===== src/rtl/contador_pops_if.sv =====
// Egress-FIFO pop-monitor and count read-back bundle for contador_pops.
// The master drives pop/empty/idle/req/idx; the slave (the counter block) returns data_out/valid.
interface contador_pops_if #(
    parameter int CNT_WIDTH = 5
);
    logic [3:0]           pop;
    logic [3:0]           empty;
    logic                 idle;
    logic                 req;
    logic [2:0]           idx;
    logic [CNT_WIDTH+1:0] data_out;
    logic                 valid;

    modport master (
        output pop, empty, idle, req, idx,
        input  data_out, valid
    );

    modport slave (
        input  pop, empty, idle, req, idx,
        output data_out, valid
    );
endinterface


===== src/rtl/contador_pops.sv =====
// Per-lane pop counters for egress FIFOs 4..7, read back over req/idx only while the main FSM is idle.
// Optional macro CONTADOR_SAT_EN: saturating counters with sticky per-lane flags reported in data_out MSB.
module contador_pops #(
    parameter int CNT_WIDTH = 5,
    parameter int NUM_FIFOS = 4
) (
    input logic            clk,
    input logic            reset,
    contador_pops_if.slave bus
);
    localparam int OUT_W = CNT_WIDTH + 2;
    localparam logic [0:0] ST_COUNT = 1'b0;
    localparam logic [0:0] ST_READ  = 1'b1;

    logic [0:0]           state;
    logic [CNT_WIDTH-1:0] cnt [NUM_FIFOS];
    logic [NUM_FIFOS-1:0] hit;
    logic [OUT_W-1:0]     total;
    logic [OUT_W-1:0]     sel;
    logic [OUT_W-1:0]     data_q;
    logic [NUM_FIFOS-1:0] sat_flag;

    // Counter advance; wrap or saturate depending on build
    function automatic logic [CNT_WIDTH-1:0] next_count(input logic [CNT_WIDTH-1:0] c,
                                                         input logic inc);
        logic [CNT_WIDTH-1:0] n;
        n = c;
        if (inc) begin
`ifdef CONTADOR_SAT_EN
            if (c != {CNT_WIDTH{1'b1}}) n = c + 1'b1;
`else
            n = c + 1'b1;
`endif
        end
        return n;
    endfunction

    assign hit = bus.pop & ~bus.empty;

    always_ff @(posedge clk or posedge reset) begin
        if (reset) begin
            for (int i = 0; i < NUM_FIFOS; i++) cnt[i] <= '0;
        end else begin
            for (int i = 0; i < NUM_FIFOS; i++) cnt[i] <= next_count(cnt[i], hit[i]);
        end
    end

`ifdef CONTADOR_SAT_EN
    always_ff @(posedge clk or posedge reset) begin
        if (reset) begin
            sat_flag <= '0;
        end else begin
            for (int i = 0; i < NUM_FIFOS; i++)
                if (hit[i] && cnt[i] == {CNT_WIDTH{1'b1}}) sat_flag[i] <= 1'b1;
        end
    end
`else
    assign sat_flag = '0;
`endif

    always_comb begin
        total = '0;
        for (int i = 0; i < NUM_FIFOS; i++) total = total + OUT_W'(cnt[i]);
    end

    // Read mux sees registered counters, so a read colliding with a pop returns the old value
    always_comb begin
        sel = '0;
        case (bus.idx)
            3'd0, 3'd1, 3'd2, 3'd3: begin
                sel = OUT_W'(cnt[bus.idx[1:0]]);
                sel[OUT_W-1] = sat_flag[bus.idx[1:0]];
            end
            3'd4: begin
                sel = total;
                if (|sat_flag) sel[OUT_W-1] = 1'b1;
            end
            default: sel = '0;
        endcase
    end

    always_ff @(posedge clk or posedge reset) begin
        if (reset) begin
            state  <= ST_COUNT;
            data_q <= '0;
        end else if (bus.req && bus.idle) begin
            state  <= ST_READ;
            data_q <= sel;
        end else begin
            state  <= ST_COUNT;
        end
    end

    assign bus.valid    = (state == ST_READ);
    assign bus.data_out = data_q;
endmodule


===== src/flat_wrapper.sv =====
// flat-port wrapper written by rule: the top's interface ports become plain ports
module contador_pops_flat 
#(
    parameter int CNT_WIDTH = 5,
    parameter int NUM_FIFOS = 4
)
  (clk, reset, bus_pop, bus_empty, bus_idle, bus_req, bus_idx, bus_data_out, bus_valid);
  contador_pops_if #(.CNT_WIDTH(CNT_WIDTH)) bus_i ();
  input logic clk;
  input logic reset;
  input wire logic [$bits(bus_i.pop)-1:0] bus_pop;
  input wire logic [$bits(bus_i.empty)-1:0] bus_empty;
  input wire logic [$bits(bus_i.idle)-1:0] bus_idle;
  input wire logic [$bits(bus_i.req)-1:0] bus_req;
  input wire logic [$bits(bus_i.idx)-1:0] bus_idx;
  output wire logic [$bits(bus_i.data_out)-1:0] bus_data_out;
  output wire logic [$bits(bus_i.valid)-1:0] bus_valid;
  assign bus_i.pop = bus_pop;
  assign bus_i.empty = bus_empty;
  assign bus_i.idle = bus_idle;
  assign bus_i.req = bus_req;
  assign bus_i.idx = bus_idx;
  assign bus_data_out = bus_i.data_out;
  assign bus_valid = bus_i.valid;
  contador_pops #(.CNT_WIDTH(CNT_WIDTH), .NUM_FIFOS(NUM_FIFOS)) u_core (.clk(clk), .reset(reset), .bus(bus_i));
endmodule

===== config.mk =====
export PLATFORM = ihp-sg13g2
export DESIGN_NAME = contador_pops_flat
export DESIGN_NICKNAME = d
export VERILOG_FILES = /design/src/rtl/contador_pops_if.sv /design/src/rtl/contador_pops.sv /design/src/flat_wrapper.sv
export SDC_FILE = /design/constraint.sdc
export NUM_CORES = 1
export LEC_CHECK = 0
export ABC_AREA = 1
export BUFFER_PORTS_ARGS = -buffer_cell sg13g2_buf_1
export CAP_MARGIN = 20
export CORE_ASPECT_RATIO = 1.25
export CORE_UTILIZATION = 35
export CTS_CLUSTER_SIZE = 7
export DETAILED_ROUTE_END_ITERATION = 16
export PLACE_DENSITY = 0.57
export SETUP_SLACK_MARGIN = 0.02
export SYNTH_ARGS = -nofsm -noshare
export SYNTH_HDL_FRONTEND = slang
export SYNTH_SLANG_ARGS = --single-unit

===== constraint.sdc =====
create_clock -name clk -period 3.38 [get_ports clk]
set_input_delay 0 -clock clk [delete_from_list [all_inputs] [get_ports clk]]
set_output_delay 0 -clock clk [all_outputs]
set_load 0.01 [all_outputs]

### Yosys cells after proc, flatten, opt, wreduce, memory -nomap -nowiden

Cells that the tools add are included.

| operators by class | value |
|---|---|
| add/subtract/negate cells | 7 |
| order comparisons | 2 |
| equal/unequal tests | 4 |
| muxes and demuxes | 7 |
| bitwise gates (word level) | 3 |
| reductions and logical operators | 3 |

Operator list:

| operator | number |
|---|---|
| $add A5 B1 Y5 const B | 4 |
| $add A7 B5 Y7 | 2 |
| $pmux W7 S2 | 1 |
| $bmux W5 S2 | 1 |
| $mux W5 | 2 |
| $add A5 B5 Y6 | 1 |
| $eq A3 B2 Y1 const B | 2 |
| $and A4 B4 Y4 | 1 |
| $not A4 Y4 | 1 |
| $reduce_or A4 Y1 | 1 |
| $eq A3 B1 Y1 const B | 1 |
| $eq A3 B3 Y1 const B | 1 |
| $ge A3 B3 Y1 const B | 1 |
| $logic_not A3 Y1 | 1 |
| $lt A2 B3 Y1 const B | 1 |
| $not A2 Y3 | 1 |
| $bmux W1 S2 | 1 |
| $mux W1 | 2 |
| $logic_and A1 B1 Y1 | 1 |

| storage, ports and cells | value |
|---|---|
| bits in registers | 28 |
| bits of input ports | 15 |
| output and inout port bits | 8 |
| logic and storage cells | 32 |

### Longest topological paths before layout

Gate-level depths: netlist of run 1.

| logic depth | value |
|---|---|
| depth in word-level cells | 5 |
| mapped depth | 18 |

### Worst setup path before layout of run 1

OpenSTA, ideal clock, no wires.

| timing | value |
|---|---|
| path type | reg-to-reg |
| start | register u_core.cnt[11] (netlist name) |
| end | register u_core.data_q[6] (netlist: u_core.bus.data_out[6]) |
| library setup time | 0.116 ns |
| data arrival time | 1.278 ns |
| data required time | 3.264 ns |
| slack | 1.986 ns |
| cell stages (with the launch flop) | 16 |
| period minus slack after synthesis | 1.394 ns |
| cell sequence | dfrbpq_1 -> inv_4 -> nand2_2 -> nand2_2 -> xnor2_1 -> xnor2_1 -> xnor2_1 -> nor2_2 -> a21oi_2 -> o21ai_1 -> nand2_2 -> nand2_2 -> nand2_2 -> nand2_2 -> nand2_2 -> nand2_2 |

| between the ends | value |
|---|---|
| cells in the longest elaborated chain, start to end | 4 |

RTL lines:

| what | line | source |
|---|---|---|
| start: declaration | contador_pops.sv:16 | `logic [CNT_WIDTH-1:0] cnt [NUM_FIFOS];` |
| $add A5 B5 Y6 | contador_pops.sv:63 | `for (int i = 0; i < NUM_FIFOS; i++) total = total + OUT_W'(cnt[i]);` |
| $add A7 B5 Y7 (2 in series) | contador_pops.sv:63 |  |
| $pmux W7 S2 | contador_pops.sv:69 | `case (bus.idx)` |
| end signal: assignment | contador_pops.sv:88 | `data_q <= sel;` |
| end: declaration | contador_pops.sv:20 | `logic [OUT_W-1:0] data_q;` |

Every way passes these cells.
A chain may end at the register's enable or synchronous reset.

### Final worst setup path of run 1

| timing | value |
|---|---|
| start | register u_core.cnt[10] (netlist name) |
| end | register u_core.data_q[6] (netlist: u_core.bus.data_out[6]) |

The elaborated chain is that of the path after synthesis.

==> results_dict.tcl, run 1 <==
set metrics [dict create \
    status "completed" \
    min_period_over_period 0.466 \
    yosys_warnings 1 \
    viasPerCell 5.59 \
    grt_pass1_vias 1621 \
    ios 23 \
    die_area_um2 17900 \
    synth_area_leaders "dfrbpq_1, xnor2_1, nand3_1, nand2_2, inv_1" \
    grt_overflow 0 \
    row_count 28 \
    drt_iter0_markers 97 \
    ant_nets 0 \
    die-height_um 145 \
    cts_tree "built" \
    clock_sinks 28 \
    clockRootBuffer "buf_4" \
    yosysUniqueCellTypes 23 \
    setup_viol 0 \
    critPathCaptureType "register" \
    synthFlopType "dfrbpq_1" \
    crit_fanout 5 \
    maxCapViolCount 0 \
    cts_hold_buf 4 \
    wl_um 5770 \
    cts_buffers 5 \
    synth_top_cells_by_count "inv_1, nand3_1, dfrbpq_1" \
    design.core.area_um2 9300 \
    diodes 0 \
    rsz0062_at_grt "no" \
    dr.pass1.iters 5 \
    die_x_um 123 \
    hp-class "input pin to register" \
    cts-resized-gates 0 \
    drc 0 \
    clk_latency_ns 0.20 \
    fin_setup_tns_ns 0 \
    worst_slew_pin_slew_ns 0.251 \
    syn_area_um2 3400 \
    r2r_start "u_core.cnt[10]$_DFFE_PP0P_" \
    min_from "bus_pop[2]" \
    required_ns 3.47 \
    worst_setup_path_start_kind "register" \
    crit_arrival_ns 1.66 \
    skew_ns 0.00451 \
    drv_fanout 0 \
    place_hpwl_um 4690 \
    synth.largest_area_cell "dfrbpq_1" \
    grt_pass1_wl_um 9400 \
    ys_ff_latch 28 \
    drv_slew 0 \
    slew_headroom 0.900 \
    crit_path_frequent_cell "nand2_2" \
    syn_to_final_growth_pct 8.48 \
    synth_top_area_share 0.403 \
    antenna_found_initial 0 \
    seq_area_frac_synth 0.403 \
    min_period_ns 1.57 \
    max_freq_mhz 636 \
    grt_max_degree 9 \
    drive_gt1_frac 0.120 \
    final-hold-violation-count 0 \
    ctsHtreeMaxLevel 2 \
    cts_setup_buffers 0 \
    critical_path.cell_chain "nand2_2, inv_2, a21oi_2, nand2_2, nand3_1, nand2_2, nand2_2, nand3_1, nand3_1, nand2_1, nand2_2, nand2_2, nand2_2, nand2_2, nand2_2, nand2_2, nand2_2, nand2_2" \
    yosysMostFrequentCell "inv_1" \
    cts_max_path_buffers 2 \
    io_buffers 22 \
    routedWlPerCell_um 20.4 \
    syn_nets 265 \
    start_util 0.366 \
    nNetsFinal 300 \
    synthCells 250 \
    syn_area_per_cell_um2 13.6 \
    gp_congestion 0.479 \
    slowest_stage "dfrbpq_1" \
    cpPeakStageDelay_ns 0.25 \
    cts.clk_slew.worst_paths_ns 0.05 \
    via_count 1583 \
    startpoint "u_core.cnt[10]$_DFFE_PP0P_" \
    track_usage 0.0461 \
    taps 0 \
    path_class "register to register" \
]
[kinds of logic (layout without fill, tap and decap cells)]
logic type                count (synthesis)  count (layout)  share of synthesized area
xor gates and xnor gates                 27              27                      0.115
DFF                                      28              28                      0.403
AOI/OAI and AO/OA                        40              40                      0.112
and+or+nand+nor                         109             109                      0.281
buffers and inverters                    46              79                     0.0885
[path summary, 6_finish.rpt]
path | slack, ns | cells after the start | end
hold / removal | 0.02 | 3 | u_core.cnt[5]$_DFFE_PP0P_
max in group asynchronous | 2.92 | 3 | u_core.bus.data_out[6]$_DFFE_PP0P_
setup / recovery | 1.81 | 18 | u_core.bus.data_out[6]$_DFFE_PP0P_
min in group asynchronous | 0.15 | 2 | u_core.cnt[1]$_DFFE_PP0P_
setup reg to reg | 1.81 | 18 | u_core.bus.data_out[6]$_DFFE_PP0P_
hold reg to reg | 0.29 | 2 | u_core.bus.data_out[5]$_DFFE_PP0P_
[metrics by stage]
| step | worst slack [ns] | util | hold WS (ns) | instance area (µm²) | std cells |
|---|---|---|---|---|---|
| after floorplan | 1.99 | - | 0.115 | 3400 | 250 |
| after CTS | 1.79 | 0.397 | 0.00723 | 3690 | 283 |
| final | 1.81 | 0.397 | 0.0194 | 3690 | 283 |
| after global placement | 1.87 | 0.382 | 0.183 | 3550 | 274 |
| after global routing | 1.63 | 0.397 | 0.0143 | 3690 | 283 |
| after detailed placement | 1.82 | 0.382 | 0.186 | 3550 | 274 |
[registers in the layout, summed over array words and instances, names as in the netlist]
signal and flops:
u_core.bus.data_out 7, u_core.cnt 20, u_core.bus.valid 1
[layout by cell type, fill, tap and decap left out, drive strengths merged]
cell type / Yosys / routed
nand2: 46 / 46
inv: 42 / 42
buf: 4 / 33
nand3: 29 / 29
dfrbpq: 28 / 28
xnor2: 24 / 24
o21ai: 18 / 18
nor2: 17 / 17
a21oi: 17 / 17
nor2b: 6 / 6
nor3: 5 / 5
a22oi: 5 / 5
dlygate4sd3: 0 / 4
nand2b: 4 / 4
xor2: 3 / 3
and2: 2 / 2
[final cells by class]
| cell class | instances | area, µm² |
|---|---|---|
| inverter | 42 | 249 |
| clock buffer | 5 | 72.6 |
| fill | 622 | 5600 |
| multi-input combinational | 176 | 1730 |
| sequential | 28 | 1370 |
| timing repair buffer | 32 | 269 |
[layer usage]
metal,global-route usage,wire (µm),up-vias
Metal5,0,5,-
Metal1,-,-,888
Metal2,0.122,3350,673
Metal4,0,108,2
Metal3,0.0690,2300,20
[critical path: cells and delay by family, from the launching register on]
| family | cells | cell delay, ns |
|---|---|---|
| and+or+nand+nor | 16 | 1.12 |
| DFF | 1 | 0.25 |
| AOI/OAI and AO/OA | 1 | 0.06 |
| buffers and inverters | 1 | 0.04 |
Power of run 1 is left out: the tool's default activity adds up to more than one toggle a clock period on the data nets, which glitch-free logic cannot reach.
==> run 2: changes to the inputs <==
ABC_AREA = 0   (was 1)
PLACE_DENSITY = 0.59   (was 0.57)
clock period = 1.3 ns   (was 3.38 ns; I/O delays follow)
==> results_dict.tcl, run 2 <==
set metrics [dict create \
    status "complete, but fails checks" \
    violations "negative setup slack" \
    via_count 1895 \
    drv_slew 0 \
    taps 0 \
    routedWlPerCell_um 20.7 \
    syn_nets 256 \
    clk_latency_ns 0.20 \
    synthFlopType "dfrbpq_1" \
    clockRootBuffer "buf_4" \
    hp-class "input pin to register" \
    seq_area_frac_synth 0.364 \
    drt_iter0_markers 85 \
    syn_area_um2 3770 \
    max_freq_mhz 665 \
    die_x_um 128 \
    nNetsFinal 352 \
    grt_max_degree 9 \
    post-place-ws_ns -0.280 \
    cts.clk_slew.worst_paths_ns 0.05 \
    start_util 0.361 \
    whs_ns 0.0232 \
    synthMuxAreaShare 0.0553 \
    mostFrequentLayoutCell "buf_1" \
    cts_max_path_buffers 2 \
    cts_tree "built" \
    layout_common_cells "buf_1, nand2_1, xnor2_1, dfrbpq_1" \
    grt_overflow 0 \
    wl_um 6940 \
    drv_fanout 0 \
    min_from "bus_pop[2]" \
    crit_arrival_ns 1.58 \
    synth_comb_area_leader "simple AND/OR/NAND/NOR gates" \
    synth_top_area_share 0.364 \
    synth.largest_area_cell "dfrbpq_1" \
    startpoint "u_core.cnt[16]$_DFFE_PP0P_" \
    synth-xor-area-share 0.162 \
    synth_top_cells_by_count "dfrbpq_1, nand2_1, xnor2_1" \
    ys_ff_latch 28 \
    row_count 30 \
    yosysMostFrequentCell "dfrbpq_1" \
    syn_to_final_growth_pct 19.1 \
    worst_slew_pin_slew_ns 0.311 \
    grt_pass1_wl_um 11300 \
    skew_ns 0.00249 \
    required_ns 1.38 \
    grt_pass1_vias 1925 \
    clock_sinks 28 \
    die_area_um2 19300 \
    synthCells 241 \
    yosysUniqueCellTypes 29 \
    dr.pass1.iters 4 \
    min_period_over_period 1.16 \
    critPathCaptureType "register" \
    rsz0062_at_grt "yes" \
    synth_area_leaders "dfrbpq_1, xnor2_1, xor2_1, nand2_1, mux4_1" \
    gp_congestion 0.452 \
    syn_area_per_cell_um2 15.6 \
    place_hpwl_um 5670 \
    track_usage 0.0528 \
    antenna_found_initial 0 \
    drc 0 \
    largest_reg_flops 20 \
    maxCapViolCount 0 \
    worst_setup_path_start_kind "register" \
    min_period_ns 1.50 \
    ant_nets 0 \
    setup_ws_ns -0.203 \
    r2r_start "u_core.cnt[16]$_DFFE_PP0P_" \
    diodes 0 \
    ctsHtreeMaxLevel 2 \
    ios 23 \
    design.core.area_um2 10500 \
    setup_viol 5 \
    synth-compound-area-share 0.126 \
    synth-simple-area-share 0.234 \
    drive_gt1_frac 0.0537 \
    path_class "register to register" \
    die-height_um 151 \
    regMostFlops "u_core.cnt" \
    crit_fanout 6 \
    yosys_warnings 1 \
    final-hold-violation-count 0 \
    cts_buffers 5 \
    io_buffers 22 \
    viasPerCell 5.66 \
    slew_headroom 0.876 \
]
## run 2: cell count changes in the layout (fill, tap and decap cells not counted), sizes merged, moves of 5 or more
cell    previous run  this run
buf               33       101
inv               42         9
nand3             29         5
nand2             46        27
xor2               3        17
and2               2        14
a221oi             0        10
a21oi             17         9
and3               0         6
or2                0         6
mux4               0         5
## run 2: cell type report
class	count	area, µm²
clock buffers	5	72.6
fillers	667	5960
inverters	9	49.0
multi-input cells	192	2180
flip-flops and latches	28	1380
repair buffers	101	813
## run 2: worst max-delay path, stage by stage (launching register included)
cell	delay [ns]
dfrbpq_2	0.23
xnor2_1	0.10
buf_2	0.12
mux2_1	0.17
o21ai_1	0.12
a21oi_1	0.09
o21ai_1	0.15
buf_1	0.13
xnor2_1	0.10
a22oi_1	0.09
o21ai_1	0.09
## run 2: path summary, 6_finish.rpt
check                                                      to  slack, ns  cells past startpoint
min                                 u_core.cnt[5]$_DFFE_PP0P_       0.02                      3
min in group asynchronous          u_core.cnt[11]$_DFFE_PP0P_       0.12                      2
min reg2reg                u_core.bus.data_out[3]$_DFFE_PP0P_       0.29                      2
max                        u_core.bus.data_out[3]$_DFFE_PP0P_      -0.20                     10
max in group asynchronous  u_core.bus.data_out[1]$_DFFE_PP0P_       0.84                      3
max reg2reg                u_core.bus.data_out[3]$_DFFE_PP0P_      -0.20                     10
## run 2: cell families after synthesis
kind of cell	count (synthesis)
simple gates	100
compound gates	44
xor+xnor	42
flops	28
buf+inv	21
mux	6
## run 2: through the flow
stage | TNS (ns) | util | instance area [µm²] | std cells
floorplan | -0.404 | - | 3770 | 241
global placement | -1.01 | 0.411 | 4290 | 321
detailed placement | -1.22 | 0.411 | 4290 | 321
CTS | -0.801 | 0.428 | 4470 | 333
global route | -1.52 | 0.430 | 4490 | 335
finish | -0.857 | 0.430 | 4490 | 335
## run 2: metal layers
metal   GRT usage  wire [µm]  vias to the layer above
Metal1          -          -                     1051
Metal2      0.150       4260                      814
Metal3     0.0687       2500                       30
Metal4    0.00323        183                        0
Metal5          0          0                        -
## run 2: what timing repair did
item,4_1_cts,5_1_grt
pin swaps,9,8
setup buffers,3,2
setup endpoints to repair,5,5
resized for setup,5,0
hold endpoints to repair,4,1
hold buffers,4,1
Power of run 2 is left out for the same reason.
==> run 3: changes to the inputs <==
REMOVE_ABC_BUFFERS = 1   (was unset)
==> results_dict.tcl, run 3 (same netlist as run 2, synthesis figures left out) <==
set metrics [dict create \
    crit_buf_inv 5 \
    die_area_um2 19300 \
    fin_setup_tns_ns -1.34 \
    drv_fanout 0 \
    cts.clk_slew.worst_paths_ns 0.06 \
    path_class "register to register" \
    crit_fanout 6 \
    slew_headroom 0.875 \
    critPathCaptureType "register" \
    ctsHtreeMaxLevel 2 \
    place_hpwl_um 5650 \
    min_period_ns 1.55 \
    grt_pass1_wl_um 11800 \
    worst_slew_pin_slew_ns 0.314 \
    clk_latency_ns 0.20 \
    drive_gt1_frac 0.0734 \
    min_from "bus_pop[3]" \
    rsz0062_at_grt "yes" \
    drv_slew 0 \
    dpl_cell_area_um2 4280 \
    final-hold-violation-count 0 \
    via_count 2021 \
    cpPeakStageDelay_ns 0.23 \
    routedWlPerCell_um 20.5 \
    clockRootBuffer "buf_4" \
    start_util 0.361 \
    viasPerCell 5.71 \
    placedCellCount 322 \
    cts_tree "built" \
    die-height_um 151 \
    row_count 30 \
    final-instance-count-excl-fill 354 \
    dr.pass1.iters 4 \
    largest_reg_flops 20 \
    design.core.area_um2 10500 \
    layout_common_cells "buf_1, nand2_1, xnor2_1, dfrbpq_1" \
    r2r_start "u_core.cnt[11]$_DFFE_PP0P_" \
    drt_iter0_markers 147 \
    gp_congestion 0.473 \
    io_buffers 22 \
    setup_viol 6 \
    worst_setup_path_start_kind "register" \
    nNetsFinal 371 \
    required_ns 1.38 \
    cts_max_path_buffers 2 \
    regMostFlops "u_core.cnt" \
    fin_util 0.445 \
    ios 23 \
    hp-class "input pin to register" \
    track_usage 0.0544 \
    ant_nets 0 \
    grt_pass1_vias 2023 \
    cts_buffers 5 \
    crit_arrival_ns 1.63 \
    mostFrequentLayoutCell "buf_1" \
    antenna_found_initial 0 \
    grt_overflow 0 \
    status "complete, but fails checks" \
    grt_max_degree 9 \
    clock_sinks 28 \
    crit_path_frequent_cell "buf_1" \
    diodes 0 \
    finalInstanceArea_um2 4650 \
    setup_ws_ns -0.245 \
    skew_ns 0.00881 \
    min_period_over_period 1.19 \
    wl_um 7250 \
    taps 0 \
    violations "negative setup slack" \
    cp_top_family "buffers and inverters" \
    drc 0 \
    die_x_um 128 \
    slowest_stage "dfrbpq_2" \
    critical_path.cell_chain "xnor2_1, buf_2, mux2_1, o21ai_1, buf_1, buf_1, buf_1, buf_1, nand2_1, o21ai_1, nor2_1, a221oi_1, o21ai_1" \
    fill_cells 668 \
    syn_to_final_growth_pct 23.3 \
    maxCapViolCount 0 \
    max_freq_mhz 647 \
    startpoint "u_core.cnt[11]$_DFFE_PP0P_" \
]
[run 3: cell count changes in the layout (fill, tap and decap cells not counted), sizes merged]
cell / delta
buf: +20
dlygate4sd3: -1
[run 3: final timing paths]
check	endpoint	slack, ns	cells after the start
setup / recovery	u_core.bus.data_out[2]$_DFFE_PP0P_	-0.25	13
hold / removal	u_core.cnt[0]$_DFFE_PP0P_	0.02	3
setup reg to reg	u_core.bus.data_out[2]$_DFFE_PP0P_	-0.25	13
hold reg to reg	u_core.bus.data_out[3]$_DFFE_PP0P_	0.28	2
max in group asynchronous	u_core.bus.data_out[3]$_DFFE_PP0P_	0.82	3
min in group asynchronous	u_core.cnt[11]$_DFFE_PP0P_	0.16	2
[run 3: layer usage]
layer	share of wire	wire, µm	vias up	GRT usage
Metal5	0.0018	13	-	0
Metal4	0.067	485	2	0.00273
Metal3	0.36	2630	53	0.0698
Metal2	0.57	4120	879	0.156
Metal1	-	-	1087	-
[run 3: area by class of cell]
| cell class | instances | area (µm²) | area share |
|---|---|---|---|
| Clock buffer | 5 | 72.6 | 0.0156 |
| Inverter | 9 | 49.0 | 0.0105 |
| Multi-Input combinational cell | 192 | 2210 | 0.475 |
| Sequential cell | 28 | 1380 | 0.296 |
| Timing Repair Buffer | 120 | 940 | 0.202 |
[run 3: timing repair]
item | in CTS | in global routing
endpoints found under the setup margin | 5 | 6
resized for setup | 7 | 8
endpoints found under the hold margin | 4 | 0
hold buffers | 4 | 0
pin swaps | 15 | 7
setup buffers | 19 | 6
[run 3: worst register-to-register path, stage delays in order, from the launching register on]
cell      delay [ns]
dfrbpq_2        0.23
xnor2_1         0.10
buf_2           0.11
mux2_1          0.16
o21ai_1         0.15
buf_1           0.11
buf_1           0.07
buf_1           0.07
buf_1           0.07
nand2_1         0.05
o21ai_1         0.06
nor2_1          0.06
a221oi_1        0.11
o21ai_1         0.09
[run 3: stage by stage]
step	hold WS, ns	setup slack (ns)
after CTS	0.0156	-0.220
after floorplan	0.115	-0.173
after global routing	0.00840	-0.417
after global placement	0.186	-0.205
final	0.0167	-0.245
after detailed placement	0.193	-0.306
Power of run 3 is left out for the same reason.
